<file path="src/rtl/vx_writeback_collector.sv">
// Writeback collector: buffers commit-stage writeback beats and replays them as register-file
// writes, releases scoreboard entries on eop and checks sop/eop framing per issue warp.
module vx_writeback_collector #(
    parameter int NUM_LANES  = 4,
    parameter int XLEN       = 32,
    parameter int NUM_WIS    = 4,
    parameter int SIMD_IDX_W = 1,
    parameter int NR_BITS    = 6,
    parameter int UUID_WIDTH = 1,
    parameter int DEPTH      = 4,
    parameter int WIS_W      = (NUM_WIS > 1) ? $clog2(NUM_WIS) : 1,
    parameter int CNT_W      = $clog2(DEPTH + 1)
) (
    input  logic                          clk,
    input  logic                          reset_n,
    input  logic                          wb_valid,
    input  logic [UUID_WIDTH-1:0]         wb_uuid,
    input  logic [WIS_W-1:0]              wb_wis,
    input  logic [SIMD_IDX_W-1:0]         wb_sid,
    input  logic [NUM_LANES-1:0]          wb_tmask,
    input  logic [NR_BITS-1:0]            wb_rd,
    input  logic [NUM_LANES*XLEN-1:0]     wb_data,
    input  logic                          wb_sop,
    input  logic                          wb_eop,
    output logic [CNT_W-1:0]              wb_free,
    output logic                          gpr_wr_valid,
    input  logic                          gpr_wr_ready,
    output logic [UUID_WIDTH-1:0]         gpr_wr_uuid,
    output logic [WIS_W-1:0]              gpr_wr_wis,
    output logic [SIMD_IDX_W-1:0]         gpr_wr_sid,
    output logic [NR_BITS-1:0]            gpr_wr_rd,
    output logic [NUM_LANES-1:0]          gpr_wr_mask,
    output logic [NUM_LANES*XLEN-1:0]     gpr_wr_data,
    output logic                          sb_release_valid,
    output logic [WIS_W-1:0]              sb_release_wis,
    output logic [NR_BITS-1:0]            sb_release_rd,
    output logic                          err_overflow,
    output logic                          err_protocol,
    input  logic                          err_clear
);
    localparam int PTR_W = (DEPTH > 1) ? $clog2(DEPTH) : 1;

    typedef enum logic {IDLE = 1'b0, IN_PKT = 1'b1} frame_state_e;

    logic [UUID_WIDTH-1:0]     mem_uuid  [DEPTH];
    logic [WIS_W-1:0]          mem_wis   [DEPTH];
    logic [SIMD_IDX_W-1:0]     mem_sid   [DEPTH];
    logic [NUM_LANES-1:0]      mem_tmask [DEPTH];
    logic [NR_BITS-1:0]        mem_rd    [DEPTH];
    logic [NUM_LANES*XLEN-1:0] mem_data  [DEPTH];
    logic                      mem_eop   [DEPTH];

    logic [PTR_W-1:0] head, tail;
    logic [CNT_W-1:0] count, count_next;
    frame_state_e     frame_st [NUM_WIS];

    logic full, empty, deq, enq, drop, frame_err;

    // A full FIFO still accepts a beat when the head leaves in the same cycle.
    assign full      = (count == CNT_W'(DEPTH));
    assign empty     = (count == '0);
    assign deq       = !empty && gpr_wr_ready;
    assign enq       = wb_valid && (!full || deq);
    assign drop      = wb_valid && !enq;
    assign frame_err = wb_valid && ((frame_st[wb_wis] == IN_PKT) == wb_sop);

    always_comb begin
        count_next = count + CNT_W'(enq) - CNT_W'(deq);
    end

    assign gpr_wr_valid = !empty;
    assign gpr_wr_uuid  = empty ? '0 : mem_uuid[head];
    assign gpr_wr_wis   = empty ? '0 : mem_wis[head];
    assign gpr_wr_sid   = empty ? '0 : mem_sid[head];
    assign gpr_wr_rd    = empty ? '0 : mem_rd[head];
    assign gpr_wr_mask  = empty ? '0 : mem_tmask[head];
    assign gpr_wr_data  = empty ? '0 : mem_data[head];

    always_ff @(posedge clk) begin
        if (enq) begin
            mem_uuid[tail]  <= wb_uuid;
            mem_wis[tail]   <= wb_wis;
            mem_sid[tail]   <= wb_sid;
            mem_tmask[tail] <= wb_tmask;
            mem_rd[tail]    <= wb_rd;
            mem_data[tail]  <= wb_data;
            mem_eop[tail]   <= wb_eop;
        end
    end

    // Every outcome of the framing check leaves the warp in IN_PKT exactly when eop is low.
    always_ff @(posedge clk or negedge reset_n) begin
        if (!reset_n) begin
            head             <= '0;
            tail             <= '0;
            count            <= '0;
            wb_free          <= CNT_W'(DEPTH);
            sb_release_valid <= 1'b0;
            sb_release_wis   <= '0;
            sb_release_rd    <= '0;
            err_overflow     <= 1'b0;
            err_protocol     <= 1'b0;
            for (int i = 0; i < NUM_WIS; i++) begin
                frame_st[i] <= IDLE;
            end
        end else begin
            if (enq) begin
                tail <= tail + PTR_W'(1);
            end
            if (deq) begin
                head <= head + PTR_W'(1);
            end
            count   <= count_next;
            wb_free <= CNT_W'(DEPTH) - count_next;

            sb_release_valid <= deq && mem_eop[head];
            if (deq && mem_eop[head]) begin
                sb_release_wis <= mem_wis[head];
                sb_release_rd  <= mem_rd[head];
            end

            if (wb_valid) begin
                frame_st[wb_wis] <= wb_eop ? IDLE : IN_PKT;
            end

            if (drop) begin
                err_overflow <= 1'b1;
            end else if (err_clear) begin
                err_overflow <= 1'b0;
            end

            if (frame_err) begin
                err_protocol <= 1'b1;
            end else if (err_clear) begin
                err_protocol <= 1'b0;
            end
        end
    end

endmodule
</file>
<file path="config.mk">
export PLATFORM = ihp-sg13g2
export DESIGN_NAME = vx_writeback_collector
export DESIGN_NICKNAME = d
export VERILOG_FILES = /design/src/rtl/vx_writeback_collector.sv
export SDC_FILE = /design/constraint.sdc
export NUM_CORES = 1
export LEC_CHECK = 0
export BUFFER_PORTS_ARGS = -buffer_cell sg13g2_buf_2
export CORE_MARGIN = 35
export CORE_UTILIZATION = 35
export DETAILED_ROUTE_END_ITERATION = 6
export GPL_TIMING_DRIVEN = 0
export PLACE_DENSITY = 0.59
export SKIP_CTS_REPAIR_TIMING = 1
export SYNTH_ARGS = -nofsm -noshare
export SYNTH_HDL_FRONTEND = slang
export SYNTH_SLANG_ARGS = --single-unit
</file>
<file path="constraint.sdc">
create_clock -name clk -period 3.8 [get_ports clk]
set_input_delay 1.14 -clock clk [delete_from_list [all_inputs] [get_ports clk]]
set_output_delay 1.14 -clock clk [all_outputs]
set_load 0.05 [all_outputs]
</file>
==> metrics.csv, run 1 <==
metric,value,unit
CTS root buf,buf_16,
# diodes,0,
max-fanout violation count,1,
Final GP Congestion,0.521,
r2r endpoint,mem_data[1][80]$_DFFE_PP_,
total grt overflow,0,
Yosys top cell by area,dfrbpq_1,
Layout Cells excl Fill,2744,
wl on Metal2,59000,um
DR vias/cell,5.68,
Setup crit end,gpr_wr_data[95],
Post-Syn Area,49600,um^2
Final Net Count,2889,
reg2reg start,count[0]$_DFF_PN0_,
"slowest stage cell, crit path",buf_1,
H-tree depth reported by CTS,4,
share of layout cells above drive strength 1,18.5,%
placed cell count,2646,
yosys synthesis warning count,1,
Worst Hold Path Cells,2,
synthesis-stage register bit count,596,
multiplexer share of the synthesized area,32.3,%
largest net degree at the start of global routing,17,
die span in y,446,um
Detailed Place HPWL,84600,um
PortBufs,300,
clock skew,0.00748,ns
Rel. slew slack,71.4,%
data required time of the worst path,2.66,ns
Die W,446,um
simple-gate share of the synthesized area,3.23,%
Critical path origin,head[0]$_DFFE_PN0P_,
CP Max Fanout,8,
post-synthesis compound-gate area fraction,0.326,%
max incr delay on CP,0.38,ns
footprint of the multi-input gates,17900,um^2
final wirelength,109000,um
clk slew on worst S/H paths,0.03,ns
Clock Path Buffers,3,
FF-to-FF setup slack,1.49,ns
RSZ-0062 raised after global routing,no,
status,finished with violations,
violated checks,fanout limit,
Synth top area share,58.9,%
worst r2r path cells,11,
first-pass GRT wire length,156000,um
WL/cell,39.8,um
Mapped Avg Cell Area,29.9,um^2
"Seq/Total Area, Yosys",58.9,%
core area,139000,um^2
Register Area,29200,um^2
Max Fclk,0.287,GHz
ys flop type,dfrbpq_1,
Crit Path Class,reg -> out,
largest family of logic cells by synthesized area,multiplexers,
starting density of the core,35.6,%
Filler Cell Count,7837,
Area Growth Syn to Fin,24.4,%
die area,199000,um^2
Gate Count Post-Synth,1659,
critical path endpoint category,output port,
DR vias,15600,
clk sinks,596,
final number of setup-violating endpoints,0,
synth cell count leaders,"dfrbpq_1, mux2_1, nor2b_1",
CTS Buf Count,92,
DR iter-0 viols,471,
HP Class,reg -> reg,
Initial DRT Pass Iterations,4,
GRT Util Overall,6.97,%
crit path launch type,flip-flop,
antenna violations before repair,0,
synth top area cells,"dfrbpq_1, mux2_1, mux4_1",
vias in the first global route,18100,
max layer used,Metal4,
Metal4 wire len,310,um
Crit path arrival time,2.34,ns
clock latency on the worst-skew pair,0.34,ns
MaxCap Viol Count,0,
CP dominant cell by count,buf_2,
Final min period,3.48,ns
final worst-path cycle share,91.6,%
# rows,98,
"delay-heaviest family, CP",buffers and inverters,
crit path cell chain,buf_2 -> buf_4 -> buf_1 -> buf_2 -> buf_1 -> mux4_1 -> nor2b_1 -> buf_2,
critical path depth,8,
Metal3 WL,49800,um
post-route ant nets,0,
final core utilization,44.3,%
XOR/XNOR Fraction of Synth Area,0.205,%
tapcell count,0,
post-synth cell types,29,
CTS tree,done,
Ports,306,
"Slew Viols, Final",0,
Worst Path Buf+Inv,6,
drt drc,0,
"count leader, synth",dfrbpq_1,
Slew @ Worst Pin,0.717,ns
final hold viol count,0,
cells by family (layout without fill, tap and decap cells):
kind of cell    Yosys count  in the layout
xor+xnor                  7              7
simple gates            174            174
other cells               1            572
buf+inv                 139            653
mux                     725            725
flops                   596            596
compound gates           17             17
per-stage QoR:
stage / area, um^2 / TNS (ns) / setup WS [ns] / hold slack [ns]
2_1_floorplan: 53700 / 0 / 1.50 / 0.262
3_3_place_gp: 56500 / 0 / 1.02 / 0.276
3_5_place_dp: 57300 / 0 / 0.285 / 0.281
4_1_cts: 61700 / -0.122 / -0.0371 / 0.288
5_1_grt: 61700 / 0 / 0.0104 / 0.299
6_report: 61700 / 0 / 0.318 / 0.289
flip-flops by register name, indices dropped and copies added (netlist names), 2 cells and up:
name / count
sb_release_rd: 6
head: 2
mem_uuid: 4
count: 3
mem_tmask: 16
wb_free: 2
mem_wis: 8
sb_release_wis: 2
mem_sid: 4
tail: 2
frame_st: 4
mem_rd: 24
mem_data: 512
mem_eop: 4
routing by layer:
| layer | up-vias | GRT usage [%] |
|---|---|---|
| Metal2 | 7227 | 16.5 |
| Metal5 | - | 0 |
| Metal1 | 8315 | - |
| Metal3 | 52 | 11.8 |
| Metal4 | 0 | 0 |
how the worst min path moves through the flow:
stage,from,end
after floorplan,frame_st[1]$_DFFE_PN0P_,frame_st[1]$_DFFE_PN0P_
after global placement,mem_eop[3]$_DFFE_PP_,mem_eop[3]$_DFFE_PP_
after detailed placement,mem_eop[3]$_DFFE_PP_,mem_eop[3]$_DFFE_PP_
after CTS,mem_eop[3]$_DFFE_PP_,mem_eop[3]$_DFFE_PP_
after global routing,mem_eop[3]$_DFFE_PP_,mem_eop[3]$_DFFE_PP_
final,mem_eop[3]$_DFFE_PP_,mem_eop[3]$_DFFE_PP_
worst reg2reg max path, delay by kind of cell, from the launching register on:
kind          cells  stage delay, ns
simple gates      4            0.39
flops             1            0.22
mux               1            0.23
buf+inv           6            1.35
layout by cell type, fill, tap and decap left out, types with 2 or more instances in the layout:
| cell | count |
|---|---|
| nand3_1 | 5 |
| dfrbpq_1 | 596 |
| mux2_1 | 580 |
| nand3b_1 | 4 |
| tiehi | 572 |
| nor3_1 | 2 |
| nor3_2 | 2 |
| nand4_1 | 2 |
| nand2_1 | 7 |
| nor2_1 | 2 |
| buf_16 | 115 |
| inv_1 | 9 |
| nor2_2 | 2 |
| nor2b_1 | 145 |
| mux4_1 | 144 |
| buf_1 | 141 |
| buf_2 | 333 |
| o21ai_1 | 12 |
| buf_8 | 41 |
| a21oi_1 | 3 |
| buf_4 | 13 |
| xnor2_1 | 6 |
final cells by class:
| class | count | share of cell area (%) |
|---|---|---|
| multi-input cells | 923 | 29.0 |
| tie cells | 572 | 6.73 |
| repair buffers | 416 | 5.78 |
| inverters | 9 | 0.0794 |
| clock inverters | 1 | 0.0176 |
| clock buffers | 97 | 7.13 |
| flip-flops and latches | 596 | 47.3 |
| plain buffers | 130 | 3.97 |
Power of run 1 is left out: the tool's default activity adds up to more than one toggle a clock period on the data nets, which glitch-free logic cannot reach.
==> run 2: changes to the inputs <==
--- a/config.mk
+++ b/config.mk
@@ -11,6 +11,7 @@
 export DETAILED_ROUTE_END_ITERATION = 6
 export GPL_TIMING_DRIVEN = 0
 export PLACE_DENSITY = 0.59
+export RECOVER_POWER = 100
 export SKIP_CTS_REPAIR_TIMING = 1
 export SYNTH_ARGS = -nofsm -noshare
 export SYNTH_HDL_FRONTEND = slang
==> run 2 against run 1 <==
Compared with the run above: the flow still finishes with violations (fanout limit); count of clock-buffer cells in the layout unchanged; global-route usage unchanged; wire length hardly changed; register-to-register slack lost 0.22 ns; core utilization fell by 1.0 points; final area shrank 2.3%; non-clock buffer count unchanged; critical path type unchanged.
==> metrics.csv, run 2 (synthesized netlist as in run 1, its figures left out) <==
metric,value,unit,change
"slowest stage cell, crit path",buf_1,,unchanged
largest register by flop count,mem_data,,unchanged
final hold viol count,0,,unchanged
Ports,306,,unchanged
first-pass GRT wire length,156000,um,unchanged
Crit path arrival time,2.32,ns,was 2.34 ns
core area,139000,um^2,unchanged
CTS Buf Count,92,,unchanged
CTS root buf,buf_16,,unchanged
max incr delay on CP,0.38,ns,about the same
share of layout cells above drive strength 1,11.4,%,was 18.5%
"delay-heaviest family, CP",buffers and inverters,,unchanged
clock latency on the worst-skew pair,0.34,ns,about the same
"commonest non-fill, non-tap cell in the layout",dfrbpq_1,,unchanged
WL/cell,39.8,um,about the same
Slew @ Worst Pin,0.516,ns,was 0.717 ns
clock skew,0.00696,ns,was 0.00748 ns
Rel. slew slack,79.4,%,was 71.4%
H-tree depth reported by CTS,4,,unchanged
starting density of the core,35.6,%,unchanged
clk sinks,596,,unchanged
tapcell count,0,,unchanged
die span in y,446,um,unchanged
MaxCap Viol Count,0,,unchanged
Final Net Count,2889,,unchanged
largest net degree at the start of global routing,17,,unchanged
number of flip-flops in the largest register,512,,unchanged
Worst Path Buf+Inv,6,,unchanged
max-fanout violation count,1,,unchanged
clk slew on worst S/H paths,0.02,ns,was 0.03 ns
GRT Util Overall,6.97,%,unchanged
DR vias/cell,5.67,,was 5.68
DR vias,15600,,about the same
"Slew Viols, Final",0,,unchanged
critical path endpoint category,output port,,unchanged
Final GP Congestion,0.521,,unchanged
final number of setup-violating endpoints,0,,unchanged
final worst-path cycle share,91.1,%,was 91.6%
post-route ant nets,0,,unchanged
wl on Metal2,58700,um,was 59000 um
Final min period,3.46,ns,was 3.48 ns
status,finished with violations,,unchanged
final wirelength,109000,um,about the same
Clock Path Buffers,3,,unchanged
HP Class,reg -> reg,,unchanged
hold_ws,0.288,ns,was 0.289 ns
CP dominant cell by count,buf_2,,unchanged
drt drc,0,,unchanged
# diodes,0,,unchanged
antenna violations before repair,0,,unchanged
violated checks,fanout limit,,unchanged
RSZ-0062 raised after global routing,no,,unchanged
DR iter-0 viols,521,,was 471
Top Registers,"mem_data: 512 flops, mem_rd: 24 flops, mem_tmask: 16 flops",,unchanged
crit path cell chain,buf_2 -> buf_4 -> buf_1 -> buf_2 -> buf_1 -> mux4_1 -> nor2b_1 -> buf_2,,unchanged
total grt overflow,0,,unchanged
PortBufs,300,,unchanged
crit path launch type,flip-flop,,unchanged
die area,199000,um^2,unchanged
Metal4 wire len,494,um,was 310 um
Crit Path Class,reg -> out,,unchanged
Die W,446,um,unchanged
vias in the first global route,18100,,unchanged
Metal3 WL,49900,um,was 49800 um
Max Fclk,0.289,GHz,was 0.287 GHz
Detailed Place HPWL,84600,um,unchanged
Filler Cell Count,7991,,was 7837
CTS tree,done,,unchanged
# rows,98,,unchanged
Area Growth Syn to Fin,21.5,%,was 24.4%
most frequent cells in the layout,"dfrbpq_1, mux2_1, tiehi, buf_1, buf_2",,"was dfrbpq_1, mux2_1, tiehi, buf_2, nor2b_1"
CP Max Fanout,8,,unchanged
Initial DRT Pass Iterations,4,,unchanged
data required time of the worst path,2.66,ns,about the same
-- run 2: cell count changes in the layout (fill, tap and decap cells not counted), moves of 11 or more --
cell,before,now
buf_1,141,331
buf_16,115,102
buf_4,13,2
buf_2,333,204
buf_8,41,2
-- run 2: cell type report --
cell class	instances	area [um^2]	share of cell area, %
Clock buffer	97	4400	7.30
Tie cell	572	4150	6.89
Timing Repair Buffer	416	3370	5.59
Multi-Input combinational cell	923	17900	29.7
Inverter	9	49.0	0.0813
Buffer	130	1220	2.03
Clock inverter	1	10.9	0.0181
Sequential cell	596	29200	48.4
-- run 2: path summary, 6_finish.rpt --
| path | end | startpoint | cells after the start | slack, ns |
|---|---|---|---|---|
| max reg2reg | mem_data[1][116]$_DFFE_PP_ | count[0]$_DFF_PN0_ | 11 | 1.27 |
| min in group asynchronous | sb_release_valid$_DFF_PN0_ | reset_n | 2 | 1.32 |
| max | gpr_wr_data[95] | head[0]$_DFFE_PN0P_ | 8 | 0.34 |
| min | mem_eop[3]$_DFFE_PP_ | mem_eop[3]$_DFFE_PP_ | 2 | 0.29 |
| min reg2reg | mem_eop[3]$_DFFE_PP_ | mem_eop[3]$_DFFE_PP_ | 2 | 0.29 |
| max in group asynchronous | sb_release_wis[0]$_DFFE_PN0P_ | reset_n | 4 | 1.89 |
-- run 2: routing by layer --
metal / part of all wire, % / global-route usage, % / vias to the layer above
Metal3: 46 / 11.8 / 55
Metal5: 0 / 0 / -
Metal4: 0.45 / 0 / 0
Metal1: - / - / 8309
Metal2: 54 / 16.5 / 7198
-- run 2: per-stage QoR --
stage	worst slack [ns]	util, %	setup TNS, ns	std cells	instance area (um^2)
CTS	-0.0371	44.3	-0.122	2744	61700
detailed placement	0.285	41.1	0	2646	57300
floorplan	1.50	-	0	2230	53700
global placement	1.02	40.5	0	2530	56500
finish	0.337	43.2	0	2744	60300
global route	0.0165	43.2	0	2744	60300
-- run 2: worst reg2reg max path, stage by stage (launching register included) --
cell and delay [ns]:
dfrbpq_1 0.22, buf_16 0.10, nor2_2 0.03, nand3b_1 0.04
buf_1 0.12, nand3_1 0.14, nor2_1 0.09, dlygate4sd3_1 0.46
buf_1 0.44, buf_1 0.26, buf_1 0.28, mux2_1 0.24
Power of run 2 is left out for the same reason.
==> run 3: changes to the inputs <==
--- a/config.mk
+++ b/config.mk
@@ -10,6 +10,7 @@
 export CORE_UTILIZATION = 35
 export DETAILED_ROUTE_END_ITERATION = 6
 export GPL_TIMING_DRIVEN = 0
+export MAX_ROUTING_LAYER = Metal4
 export PLACE_DENSITY = 0.59
 export RECOVER_POWER = 100
 export SKIP_CTS_REPAIR_TIMING = 1
==> run 3 against run 2 <==
Compared with the run above: the run still ends with fanout limit unresolved; first-iteration DRC count is 0.77% lower; non-clock buffer count stayed put; count of clock-buffer cells in the layout stayed put; sequential cell count stayed put; critical endpoint is now gpr_wr_data[107].
==> metrics.csv, run 3 (synthesized netlist as in run 1, its figures left out) <==
metric,value,unit,change
status,finished with violations,,unchanged
violated checks,fanout limit,,unchanged
WL/cell,39.7,um,was 39.8 um
CP dominant cell by count,buf_1,,was buf_2
Hold EP,mem_eop[3]$_DFFE_PP_,,unchanged
die span in y,446,um,unchanged
Final Net Count,2889,,unchanged
# rows,98,,unchanged
tapcell count,0,,unchanged
r2r endpoint,mem_data[1][68]$_DFFE_PP_,,was mem_data[1][116]$_DFFE_PP_
CTS Buf Count,92,,unchanged
Detailed Place HPWL,84600,um,unchanged
final hold viol count,0,,unchanged
clock latency on the worst-skew pair,0.34,ns,about the same
Die W,446,um,unchanged
Rel. slew slack,79.7,%,was 79.4%
CTS root buf,buf_16,,unchanged
final wirelength,109000,um,about the same
slack of the critical path,0.303,ns,was 0.337 ns
starting density of the core,35.6,%,unchanged
"Slew Viols, Final",0,,unchanged
core area,139000,um^2,unchanged
number of flip-flops in the largest register,512,,unchanged
MaxCap Viol Count,0,,unchanged
total grt overflow,0,,unchanged
RSZ-0062 raised after global routing,no,,unchanged
worst r2r path cells,11,,unchanged
Slew @ Worst Pin,0.508,ns,was 0.516 ns
CTS tree,done,,unchanged
final worst-path cycle share,92.0,%,was 91.1%
die area,199000,um^2,unchanged
vias in the first global route,18100,,about the same
share of layout cells above drive strength 1,11.0,%,was 11.4%
CP Max Fanout,8,,unchanged
Max Fclk,0.286,GHz,was 0.289 GHz
DR vias/cell,5.65,,was 5.67
Crit Path Class,reg -> out,,unchanged
largest register by flop count,mem_data,,unchanged
Filler Cell Count,7999,,was 7991
"slowest stage cell, crit path",buf_1,,unchanged
H-tree depth reported by CTS,4,,unchanged
Ports,306,,unchanged
post-route ant nets,0,,unchanged
GRT Util Overall,9.60,%,was 6.97%
first-pass GRT wire length,156000,um,about the same
Final min period,3.50,ns,was 3.46 ns
critical path endpoint category,output port,,unchanged
PortBufs,300,,unchanged
drt drc,0,,unchanged
Worst Hold Path Cells,2,,unchanged
DR iter-0 viols,517,,was 521
crit path cell chain,buf_2 -> buf_4 -> buf_1 -> buf_1 -> buf_1 -> mux4_1 -> nor2b_1 -> buf_1,,was buf_2 -> buf_4 -> buf_1 -> buf_2 -> buf_1 -> mux4_1 -> nor2b_1 -> buf_2
antenna violations before repair,1,,was 0
dpl ws,0.285,ns,unchanged
"commonest non-fill, non-tap cell in the layout",dfrbpq_1,,unchanged
Top Registers,"mem_data: 512 flops, mem_rd: 24 flops, mem_tmask: 16 flops",,unchanged
DR vias,15500,,was 15600
clk sinks,596,,unchanged
max incr delay on CP,0.41,ns,was 0.38 ns
clock skew,0.00905,ns,was 0.00696 ns
Area Growth Syn to Fin,21.5,%,about the same
"delay-heaviest family, CP",buffers and inverters,,unchanged
largest net degree at the start of global routing,17,,unchanged
Final GP Congestion,0.646,,was 0.521
most frequent cells in the layout,"dfrbpq_1, mux2_1, tiehi, buf_1, buf_2",,unchanged
max-fanout violation count,1,,unchanged
Initial DRT Pass Iterations,4,,unchanged
clk slew on worst S/H paths,0.03,ns,was 0.02 ns
data required time of the worst path,2.66,ns,about the same
reg2reg start,count[0]$_DFF_PN0_,,unchanged
crit path launch type,flip-flop,,unchanged
Worst Path Buf+Inv,6,,unchanged
hold wc startpoint,mem_eop[3]$_DFFE_PP_,,unchanged
FF-to-FF setup slack,1.27,ns,about the same
final number of setup-violating endpoints,0,,unchanged
HP Class,reg -> reg,,unchanged
Crit path arrival time,2.36,ns,was 2.32 ns
final core utilization,43.2,%,about the same
Clock Path Buffers,3,,unchanged
==> run 3: changes by cell type in the layout (fill, tap and decap cells not counted) <==
| cell | delta |
|---|---|
| buf_2 | -12 |
| buf_1 | +12 |
| antennanp | +1 |
==> run 3: worst max path at each step <==
stage | depth (start not counted) | start | to | slack, ns
6_report | 8 | head[0]$_DFFE_PN0P_ | gpr_wr_data[107] | 0.30
5_1_grt | 8 | head[0]$_DFFE_PN0P_ | gpr_wr_data[95] | 0.03
4_1_cts | 9 | count[0]$_DFF_PN0_ | gpr_wr_data[83] | -0.04
3_5_place_dp | 11 | gpr_wr_ready | mem_data[1][96]$_DFFE_PP_ | 0.29
3_3_place_gp | 7 | count[0]$_DFF_PN0_ | gpr_wr_data[95] | 1.02
2_1_floorplan | 5 | head[0]$_DFFE_PN0P_ | gpr_wr_data[118] | 1.50
==> run 3: worst register-to-register path, stage delays in order (launching register included) <==
cell,delay [ns]
dfrbpq_1,0.22
buf_16,0.10
nor2_2,0.03
nand3b_1,0.04
buf_1,0.12
nand3_1,0.14
nor2_1,0.09
dlygate4sd3_1,0.47
buf_1,0.44
buf_1,0.26
buf_1,0.29
mux2_1,0.23
==> run 3: area by class of cell <==
| cell class | instances | area, um^2 | area share (%) |
|---|---|---|---|
| plain buffers | 130 | 1220 | 2.03 |
| flip-flops and latches | 596 | 29200 | 48.5 |
| tie cells | 572 | 4150 | 6.89 |
| clock inverters | 1 | 10.9 | 0.0181 |
| inverters | 9 | 49.0 | 0.0813 |
| multi-input cells | 923 | 17900 | 29.7 |
| diodes | 1 | 5.44 | 0.00903 |
| clock buffers | 97 | 4400 | 7.30 |
| repair buffers | 416 | 3350 | 5.55 |
==> run 3: routing by layer <==
layer / global-route usage, % / vias up / wire length (um)
Metal2: 16.5 / 7149 / 58700
Metal3: 11.8 / 42 / 49800
Metal1: - / 8311 / -
Metal4: 0 / 0 / 406
Metal5: - / - / 0
==> run 3: stage by stage <==
stage                     hold WS, ns  setup TNS, ns  std cells  instance area, um^2
final                           0.287              0       2745                60300
after global routing            0.299              0       2745                60300
after CTS                       0.288         -0.122       2744                61700
after detailed placement        0.281              0       2646                57300
after global placement          0.276              0       2530                56500
after floorplan                 0.262              0       2230                53700
Power of run 3 is left out for the same reason.
